==> src/rtl/lfsr_step_sequencer.sv <==
// Command sequencer for the 14-bit LFSR generator: loads seeds, paces steps with a
// fixed divider and streams each new generator state over a valid/ready port.
module lfsr_step_sequencer #(
    parameter int               WIDTH        = 14,
    parameter int               STEP_DIV     = 4,
    parameter logic [WIDTH-1:0] DEFAULT_SEED = 14'h0001
) (
    input  logic             clk,
    input  logic             rst,
    input  logic             cmd_valid,
    output logic             cmd_ready,
    input  logic [1:0]       cmd_op,
    input  logic [WIDTH-1:0] cmd_arg,
    output logic             gen_load,
    output logic [WIDTH-1:0] gen_seed,
    output logic             gen_step,
    input  logic [WIDTH-1:0] gen_state,
    output logic             out_valid,
    input  logic             out_ready,
    output logic [WIDTH-1:0] out_data,
    output logic             busy,
    output logic             done,
    output logic             cmd_err,
    output logic [15:0]      step_cnt
);

    localparam logic [1:0] OP_LOAD_SEED = 2'd0;
    localparam logic [1:0] OP_RUN_N     = 2'd1;
    localparam logic [1:0] OP_FREE_RUN  = 2'd2;
    localparam logic [1:0] OP_STOP      = 2'd3;

    localparam int CW = (STEP_DIV > 1) ? $clog2(STEP_DIV) : 1;
    localparam logic [CW-1:0] WAIT_LAST = CW'(STEP_DIV - 1);

    typedef enum logic [2:0] {IDLE, LOAD, WAIT, STEP, PRESENT} state_t;

    state_t           state, state_n;
    logic [WIDTH-1:0] remaining, remaining_n;
    logic [WIDTH-1:0] seed_reg, seed_n;
    logic [CW-1:0]    wait_cnt, wait_n;
    logic [15:0]      cnt_n;
    logic             free_run, free_n;
    logic             stop_pend, stop_n;
    logic             done_n, err_n;
    logic             cmd_fire, stop_cmd, bad_cmd, out_fire, run_over;

    always_ff @(posedge clk) begin
        if (rst) begin
            state     <= IDLE;
            remaining <= '0;
            seed_reg  <= '0;
            wait_cnt  <= '0;
            step_cnt  <= '0;
            free_run  <= 1'b0;
            stop_pend <= 1'b0;
            done      <= 1'b0;
            cmd_err   <= 1'b0;
        end else begin
            state     <= state_n;
            remaining <= remaining_n;
            seed_reg  <= seed_n;
            wait_cnt  <= wait_n;
            step_cnt  <= cnt_n;
            free_run  <= free_n;
            stop_pend <= stop_n;
            done      <= done_n;
            cmd_err   <= err_n;
        end
    end

    always_comb begin
        cmd_ready = (state != LOAD);
        gen_load  = (state == LOAD);
        gen_seed  = (state == LOAD) ? seed_reg : '0;
        gen_step  = (state == STEP);
        out_valid = (state == PRESENT);
        out_data  = (state == PRESENT) ? gen_state : '0;
        busy      = (state != IDLE);
    end

    always_comb begin
        state_n     = state;
        remaining_n = remaining;
        seed_n      = seed_reg;
        wait_n      = wait_cnt;
        cnt_n       = step_cnt;
        free_n      = free_run;
        stop_n      = stop_pend;
        done_n      = 1'b0;
        err_n       = 1'b0;
        cmd_fire    = cmd_valid && cmd_ready;
        stop_cmd    = cmd_fire && (cmd_op == OP_STOP);
        bad_cmd     = cmd_fire && (cmd_op != OP_STOP);
        out_fire    = out_valid && out_ready;
        run_over    = !free_run && (remaining == WIDTH'(1));

        // Any non-STOP command arriving while a run is active is swallowed and flagged.
        if (state == WAIT || state == STEP || state == PRESENT) begin
            err_n = bad_cmd;
        end

        case (state)
            IDLE: begin
                stop_n = 1'b0;
                if (cmd_fire) begin
                    case (cmd_op)
                        OP_LOAD_SEED: begin
                            seed_n  = (cmd_arg == '0) ? DEFAULT_SEED : cmd_arg;
                            state_n = LOAD;
                        end
                        OP_RUN_N: begin
                            if (cmd_arg == '0) begin
                                done_n = 1'b1;
                            end else begin
                                remaining_n = cmd_arg;
                                free_n      = 1'b0;
                                wait_n      = '0;
                                state_n     = WAIT;
                            end
                        end
                        OP_FREE_RUN: begin
                            free_n  = 1'b1;
                            wait_n  = '0;
                            state_n = WAIT;
                        end
                        default: ;
                    endcase
                end
            end
            LOAD: state_n = IDLE;
            WAIT: begin
                // No step is in flight yet, so STOP can end the run right away.
                if (stop_cmd) begin
                    state_n = IDLE;
                    done_n  = 1'b1;
                    stop_n  = 1'b0;
                end else if (wait_cnt == WAIT_LAST) begin
                    state_n = STEP;
                end else begin
                    wait_n = wait_cnt + 1'b1;
                end
            end
            STEP: begin
                state_n = PRESENT;
                if (stop_cmd) stop_n = 1'b1;
            end
            PRESENT: begin
                if (out_fire) begin
                    cnt_n = step_cnt + 16'd1;
                    if (!free_run) remaining_n = remaining - 1'b1;
                    if (stop_pend || stop_cmd || run_over) begin
                        state_n = IDLE;
                        done_n  = 1'b1;
                        stop_n  = 1'b0;
                    end else begin
                        state_n = WAIT;
                        wait_n  = '0;
                    end
                end else if (stop_cmd) begin
                    stop_n = 1'b1;
                end
            end
            default: state_n = IDLE;
        endcase
    end

endmodule

==> config.mk <==
export PLATFORM = asap7
export DESIGN_NAME = lfsr_step_sequencer
export DESIGN_NICKNAME = d
export VERILOG_FILES = /design/src/rtl/lfsr_step_sequencer.sv
export SDC_FILE = /design/constraint.sdc
export NUM_CORES = 1
export LEC_CHECK = 0
export BUFFER_PORTS_ARGS = -buffer_cell BUFx4_ASAP7_75t_R
export CORE_ASPECT_RATIO = 0.6
export CORE_MARGIN = 1
export CORE_UTILIZATION = 50
export CORNER = TC
export DETAILED_ROUTE_END_ITERATION = 7
export PLACE_DENSITY_LB_ADDON = 0.05
export SYNTH_ARGS = -nofsm -noshare
export SYNTH_HDL_FRONTEND = slang
export SYNTH_SLANG_ARGS = --single-unit
==> constraint.sdc <==
# times in ps, capacitances in fF
create_clock -name clk -period 410 [get_ports clk]
set_input_delay 82 -clock clk [delete_from_list [all_inputs] [get_ports clk]]
set_output_delay 82 -clock clk [all_outputs]
set_load 5 [all_outputs]
==> results of run 1 <==
[layout make-up]
| class | instances | share of cell area, % |
|---|---|---|
| Clock buffer | 6 | 1.01 |
| Clock inverter | 2 | 0.303 |
| Inverter | 41 | 3.18 |
| Multi-Input combinational cell | 272 | 49.9 |
| Sequential cell | 53 | 26.8 |
| Tap cell | 56 | 2.83 |
| Timing Repair Buffer | 91 | 16.0 |
[Yosys cell counts, drive strengths merged]
cell / number / area [um^2]
DFFHQN: 53 / 15.5
BUF: 31 / 2.55
AO32: 2 / 0.233
AND2: 15 / 1.31
OA211: 20 / 2.33
AND5: 4 / 0.467
OR2: 9 / 0.787
AND4: 10 / 1.02
OR5: 4 / 0.467
NAND2: 33 / 2.95
AO21: 12 / 1.05
AO211: 2 / 0.467
AOI21: 14 / 1.63
AOI211: 2 / 0.350
AND3: 44 / 3.88
OA221: 1 / 0.233
OR3: 29 / 2.54
OA33: 1 / 0.146
NAND3: 2 / 0.321
AOI221: 2 / 0.408
OAI22: 1 / 0.146
AO31: 6 / 1.40
NOR2: 20 / 1.75
INV: 41 / 1.82
OA31: 4 / 0.875
OA21: 11 / 1.12
OR4: 8 / 0.816
OAI21: 10 / 1.17
XNOR2: 6 / 0.991
[logic make-up after synthesis]
kind of cell | after synthesis | synth area share, %
simple gates | 178 | 33.5
flops | 53 | 31.7
compound gates | 88 | 23.7
buf+inv | 72 | 8.98
xor+xnor | 6 | 2.04
[through the flow]
| stage | setup WS [ps] | hold WS (ps) |
|---|---|---|
| 2_1_floorplan | 84.1 | 61.9 |
| 3_3_place_gp | 58.1 | 64.7 |
| 3_5_place_dp | 53.8 | 65.2 |
| 4_1_cts | 9.73 | 47.1 |
| 5_1_grt | 4.45 | 45.8 |
| 6_report | 19.1 | 48.0 |
[power by group through the flow]
stage | combinational, uW | clock [uW] | sequential [uW]
2_1_floorplan | 73.0 | 0 | 174
3_3_place_gp | 90.6 | 0 | 176
3_5_place_dp | 90.6 | 0 | 176
4_1_cts | 90.9 | 79.7 | 170
5_1_grt | 94.9 | 83.8 | 170
6_report | 91.5 | 79.3 | 170
[worst register-to-register path, stage by stage (launching register included)]
cell and delay [ps]:
DFFHQNx1 86, NAND2x2 34, OR5x1 77, OR5x1 81
OAI21x1 21, AND3x2 30
[per-layer routing]
| layer | global-route usage [%] | vias to the layer above | wire (um) |
|---|---|---|---|
| M2 | 26.3 | 2038 | 498 |
| M1 | - | 1521 | - |
| M7 | 0 | - | 0 |
| M3 | 14.9 | 274 | 426 |
| M5 | 1.60 | 4 | 30 |
| M6 | 0 | 0 | 2 |
| M4 | 4.41 | 37 | 160 |
[repair_timing]
item	CTS	global route
setup buffers	0	0
endpoints found under the setup margin	0	16
hold buffers	0	0
resized for setup	0	2
[path summary, 6_finish.rpt]
| path | end | slack, ps | depth (start not counted) |
|---|---|---|---|
| setup / recovery | gen_seed[13] | 19 | 5 |
| hold reg to reg | remaining[7] | 65 | 1 |
| setup reg to reg | step_cnt[10] | 71 | 5 |
| hold / removal | cmd_err | 48 | 2 |
==> reports/metrics.yaml, run 1 <==
gr-total-overflow: 0
cp-start-kind: "flip-flop"
max_freq_mhz: 2560
end_kind: "output port"
multi_input_area_um2: 28.9
crit_type: "reg2out"
grt_pass1_wl_mm: 1.73
max_cap_viol_count: 0
critPathTopFamily: "buffers and inverters"
detailed_place_hpwl_um: 846
grt_setup_unrepaired: "no"
dp_cells: 513
leakagePower_uw: 0.0582
critPathMaxStageDelay_ps: 65
coreArea_um2: 95.9
fillers: 497
fin_cells: 521
fin_area_um2: 57.8
cp.required_ps: 328
htreeDepth: 2
power.density_nw_per_um2: 5890
cts_root_buf: "BUFx4"
vdd_drop_max_v: 0.00200
antenna_cells: 0
internal-power_uw: 231
sw_frac_of_total_pct: 32.2
tritoncts: "built"
fin_tns_setup_ps: 0
setup_violations: 0
status: "complete, no violations"
drcViolationCount: 0
netlist_area_um2: 48.7
cts_max_path_buffers: 2
drive_above_1_share_pct: 38.3
io_pins: 85
cp-startpoint: "state[2]"
seq_area_um2: 15.5
placed_cell_area_um2: 57.0
io_buffers: 84
grt_usage_pct: 9.64
final_util_pct: 60.2
slew_violations: 0
slew_headroom_pct: 56.7
largest_reg_flops: 16
dr.pass1.iters: 3
min-delay-start: "cmd_valid"
hold_viol_final: 0
tightest_slew_ps: 138
dieHeight_um: 9.64
path_clk_slew_ps: 29
clk_latency_ps: 60
vias: 3874
via_per_inst: 7.44
ant_nets: 0
ys_seq_area_share_pct: 31.7
skew_ps: 4.02
syn2layout_area_growth_pct: 18.7
cp_slowest_cell: "DFFHQNx1"
final.min_clock_period_ps: 391
synth_cells: 397
crit_fanout: 27
start_util_pct: 50.7
crit_chain: "INVx3 -> OR3x1 -> BUFx3 -> NOR2x1 -> BUFx4"
crit_arrival_ps: 309
wirelength_mm: 1.12
hp-class: "in2reg"
synth_fp_nets: 431
cts_buffers: 5
ys_ff_latch: 53
final_common_cell: "BUFx4"
switchingPower_uw: 110
seq_power_share_pct: 49.9
yosysUniqueCellTypes: 35
finalPower_uw: 341
rows: 28
critPathBufInv: 3
synth_warnings: 1
cts_sinks: 53
wl_per_cell_um: 2.15
die_area_um2: 142
place.gp.congestion: 0.575
drt_iter0_drc: 95
period_share_pct: 95.3
reg2reg_from: "state[0]"
p_clk_share_pct: 23.3
comb_power_share_pct: 26.9
syn_area_per_cell_um2: 0.123
grt_pass1_vias: 3424
grt_max_degree: 29
nNetsFinal: 498
die_x_um: 14.7
layout_common_cells: "BUFx4 (89), DFFHQNx1 (52), AND3x1 (42)"
Note: power is estimated with default switching activity, not from simulation.
==> run 2, diff against run 1 <==
REMOVE_ABC_BUFFERS = 1   (was default)
==> run 2 against run 1 <==
Clock skew is 0.43 ps higher. Cell area is 0.56% higher. Sequential share of layout area is 0.15 points lower. Count of clock-buffer cells in the layout stayed put. Setup slack worse by 2.3 ps. Sequential power hardly changed. Global-route usage is 0.24 points lower. Largest power group unchanged. Highest routed layer is now M5.
==> reports/metrics.yaml, run 2 (same netlist as run 1, synthesis figures left out) <==
tritoncts: "built"
grt_usage_pct: 9.40  # -0.24 points
path_clk_slew_ps: 30  # about the same
dr.pass1.iters: 3  # unchanged
seq_area_um2: 15.5  # unchanged
critPathTopFamily: "buffers and inverters"
rows: 28  # unchanged
vias: 3908  # +0.88%
cp.depth: 5  # unchanged
max_cap_viol_count: 0  # unchanged
fillers: 522  # +5.0%
grt_setup_unrepaired: "no"
sw_frac_of_total_pct: 31.4  # -0.84 points
setup_violations: 0  # unchanged
slew_headroom_pct: 60.8  # +4.1 points
critPathMaxStageDelay_ps: 84  # +19 ps
comb_power_share_pct: 26.2  # -0.7 points
gr-total-overflow: 0  # unchanged
max_freq_mhz: 2540  # -0.59%
tightest_slew_ps: 125  # -13.0 ps
multi_input_area_um2: 28.9  # unchanged
slew_violations: 0  # unchanged
start_util_pct: 50.7  # unchanged
crit_fanout: 13  # -52%
cp.required_ps: 328  # about the same
switchingPower_uw: 109  # -0.89%
ant_nets: 0  # unchanged
postCtsSetupRepairBufs: 0  # unchanged
critPathBufInv: 3  # unchanged
wl_m2_um: 475  # -4.6%
holdPathStages: 2  # unchanged
period_share_pct: 95.9  # +0.57 points
p_clk_share_pct: 24.9  # +1.6 points
cp-start-kind: "flip-flop"
cts_max_path_buffers: 2  # unchanged
grt_pass1_wl_mm: 1.71  # -1.5%
cts_sinks: 53  # unchanged
reg2reg_depth: 5  # unchanged
die_x_um: 14.7  # unchanged
worst_slack_ps: 16.8  # -2.32 ps
routed.top_layer: "M5"
detailed_place_hpwl_um: 812  # -4.1%
largest_reg_flops: 16  # unchanged
wl_per_cell_um: 2.05  # -4.3%
final_common_cell: "BUFx4"
status: "complete, no violations"
route.m4.wl_um: 115  # -28%
power.density_nw_per_um2: 5960  # +1.2%
skew_ps: 4.45  # +0.435 ps
io_pins: 85  # unchanged
drive_above_1_share_pct: 38.5  # +0.26 points
dp_cells: 515  # +0.39%
coreArea_um2: 95.9  # unchanged
final.min_clock_period_ps: 393  # +2.32 ps
clk_latency_ps: 61  # about the same
end_kind: "output port"
vdd_drop_max_v: 0.00209  # +4.7%
nNetsFinal: 500  # +0.40%
dieHeight_um: 9.64  # unchanged
hold_viol_final: 0  # unchanged
crit_arrival_ps: 311  # +2 ps
die_area_um2: 142  # unchanged
grt_pass1_vias: 3560  # +4.0%
leakagePower_uw: 0.0590  # +1.3%
hp-class: "in2reg"
layout_common_cells: "BUFx4 (89), DFFHQNx1 (52), AND3x1 (42)"
dr_wl_m3_um: 432  # +1.4%
cts_buffers: 5  # unchanged
via_per_inst: 7.47  # +0.49%
drt_iter0_drc: 92  # -3.2%
pre_cts_ws_ps: 54.0  # +0.236 ps
wirelength_mm: 1.07  # -3.9%
syn2layout_area_growth_pct: 19.4
htreeDepth: 2  # unchanged
fin_cells: 523  # +0.38%
drcViolationCount: 0  # unchanged
crit_type: "reg2out"
place.gp.congestion: 0.569  # -1.0%
io_buffers: 84  # unchanged
seq_power_share_pct: 48.9  # -1.0 points
grt_max_degree: 29  # unchanged
cp_slowest_cell: "DFFHQNx2"
antenna_cells: 0  # unchanged
crit_chain: "INVx1 -> OR3x1 -> BUFx6f -> NOR2x1 -> BUFx4"
internal-power_uw: 238  # +3.0%
cts_root_buf: "BUFx4"
cts_hold_buf: 0  # unchanged
==> run 2: path summary, 6_finish.rpt <==
kind / startpoint / to / slack (ps)
worst max-delay path: state[1] / gen_seed[3] / 17
worst min-delay path: cmd_valid / cmd_err / 47
worst max register to register: state[0] / step_cnt[10] / 72
worst min register to register: remaining[7] / remaining[7] / 65
==> run 2: repair_timing <==
item,4_1_cts,5_1_grt
resized for setup,0,1
hold endpoints to repair,0,0
endpoints found under the setup margin,0,13
==> run 2: routing by layer <==
layer	up-vias	GRT usage (%)
M1	1525	-
M2	2047	24.0
M3	276	15.7
M4	60	3.67
M5	0	2.74
M6	0	0
M7	-	0
==> run 2: cell type report <==
class | instances | share of cell area, %
flip-flops and latches | 53 | 26.6
repair buffers | 93 | 16.3
clock inverters | 2 | 0.251
clock buffers | 6 | 1.23
well taps | 56 | 2.81
multi-input cells | 272 | 49.6
inverters | 41 | 3.14
==> run 2: power groups by stage <==
stage / combinational (uW) / clock, uW / sequential [uW]
3_3_place_gp: 89.8 / 0 / 176
2_1_floorplan: 64.7 / 0 / 175
6_report: 90.8 / 86.2 / 170
4_1_cts: 90.4 / 87.0 / 170
3_5_place_dp: 90.0 / 0 / 176
5_1_grt: 94.3 / 91.4 / 170
==> run 2: through the flow <==
step	cell area (um^2)	power, uW	util [%]	TNS [ps]	hold WS [ps]
final	58.1	347	60.6	0	46.9
after global placement	57.2	266	59.7	0	64.4
after floorplan	46.1	240	-	-121	60.7
after detailed placement	57.2	266	59.7	0	63.9
after CTS	58.1	347	60.6	0	45.6
after global routing	58.1	356	60.6	0	45.2
==> run 3, diff against run 2 <==
CAP_MARGIN = 10   (was default)
CELL_PAD_IN_SITES_DETAIL_PLACEMENT = 0   (was default)
CELL_PAD_IN_SITES_GLOBAL_PLACEMENT = 2   (was default)
CORE_UTILIZATION = 37   (was 50)
clock period = 470 ps   (was 410 ps; I/O delays follow)
==> run 3 against run 2 <==
Register-to-register slack gained 49 ps. Via count shrank 1.2%. Utilization shrank 15 points. Sequential power shrank 13%. Total power shrank 11%. Setup slack gained 38 ps. First-iteration DRC count shrank 13%. Critical endpoint unchanged. Largest cell class unchanged.
==> reports/metrics.yaml, run 3 (same netlist as run 1, synthesis figures left out) <==
end_kind: "output port"
dr.pass1.iters: 3  # unchanged
setup_violations: 0  # unchanged
fin_tns_setup_ps: 0  # unchanged
via_per_inst: 7.30  # -2.3%
clk_latency_ps: 59  # -2 ps
cts_buffers: 5  # unchanged
grt_usage_pct: 7.57  # -1.8 points
cts_root_buf: "BUFx4"
cts_hold_buf: 0  # unchanged
ant_nets: 0  # unchanged
max_cap_viol_count: 0  # unchanged
worst_slack_ps: 54.8  # +38.0 ps
io_buffers: 84  # unchanged
place.gp.congestion: 0.552  # -3.1%
vias: 3860  # -1.2%
crit_arrival_ps: 321  # +10 ps
tightest_slew_ps: 119  # -6.72 ps
grt_pass1_wl_mm: 1.80  # +5.5%
cts_sinks: 53  # unchanged
layout_common_cells: "BUFx4 (89), DFFHQNx1 (53), AND3x1 (42)"
wl_per_cell_um: 2.17  # +5.8%
vdd_drop_max_v: 0.00157  # -25%
htreeDepth: 2  # unchanged
gr-total-overflow: 0  # unchanged
drcViolationCount: 0  # unchanged
hp-class: "in2reg"
drt_iter0_drc: 80  # -13%
status: "complete, no violations"
final_common_cell: "BUFx4"
cp.required_ps: 376  # +48 ps
cp-start-kind: "flip-flop"
start_util_pct: 38.2  # -13 points
die_area_um2: 183  # +29%
largest_reg_flops: 16  # unchanged
cts_resized: 0  # unchanged
postCtsSetupRepairBufs: 0  # unchanged
grt_max_degree: 29  # unchanged
finalPower_uw: 309  # -11%
crit_fanout: 16  # +3
power.density_nw_per_um2: 5310  # -11%
grt_setup_unrepaired: "no"
leakagePower_uw: 0.0586  # -0.69%
dieHeight_um: 10.9  # +13%
detailed_place_hpwl_um: 855  # +5.3%
final.min_clock_period_ps: 415
io_pins: 85  # unchanged
slew_headroom_pct: 62.9  # +2.1 points
rows: 32  # +14%
crit_type: "reg2out"
skew_ps: 3.90  # -0.549 ps
drive_above_1_share_pct: 38.1  # -0.48 points
syn2layout_area_growth_pct: 19.6
path_clk_slew_ps: 29  # about the same
max_freq_mhz: 2410
whs_ps: 62.2  # +15.3 ps
slew_violations: 0  # unchanged
hold_viol_final: 0  # unchanged
wirelength_mm: 1.15  # +7.0%
tritoncts: "built"
antenna_cells: 0  # unchanged
grt_pass1_vias: 3574  # +0.39%
die_x_um: 16.8  # +14%
nNetsFinal: 498  # -0.40%
pre_cts_ws_ps: 93.6  # +39.6 ps
period_share_pct: 88.3
coreArea_um2: 127  # +33%
cts_max_path_buffers: 2  # unchanged
## run 3: changes by cell type in the layout (fill, tap and decap cells not counted)
| cell | change |
|---|---|
| BUFx10 | +1 |
| BUFx2 | +1 |
| BUFx3 | -1 |
| BUFx6f | -1 |
| DFFHQNx1 | +1 |
| DFFHQNx2 | -1 |
| INVx3 | -2 |
## run 3: worst max-delay path, cell delays in order (launching register included)
cell and delay, ps:
DFFHQNx1 89, INVx1 31, OR3x1 41, BUFx3 38, NOR2x1 18, BUFx4 32
## run 3: power by group
group          internal, uW  switching, uW  total [uW]
logic                  35.6           43.1        78.7
registers               141           6.72         148
clock network          39.3           43.0        82.3
total                   216           92.8         309
## run 3: path summary, 6_finish.rpt
kind,startpoint,endpoint,slack [ps],depth (start not counted)
min,cmd_valid,cmd_err,62,2
max reg2reg,state[1],step_cnt[10],121,5
min reg2reg,remaining[7],remaining[7],65,1
max,state[1],gen_seed[3],55,5
## run 3: routing by layer
layer | routed length (um) | track usage, %
M3 | 472 | 12.1
M5 | 49 | 2.39
M2 | 533 | 20.2
M6 | 0 | 0
M7 | 0 | 0
M4 | 93 | 2.68
## run 3: final cells by class
cell class	instances	area [um^2]
clock buffer	8	0.991
fill	672	69.1
inverter	41	1.82
multi-input combinational	272	28.9
sequential	53	15.5
tap	64	1.87
timing repair buffer	91	9.24
## run 3: through the flow
stage               instance area [um^2]  cells  util, %
floorplan                           46.1    366        -
global placement                    57.2    521     44.9
detailed placement                  57.2    521     44.9
CTS                                 58.2    529     45.7
global route                        58.2    529     45.7
finish                              58.2    529     45.7
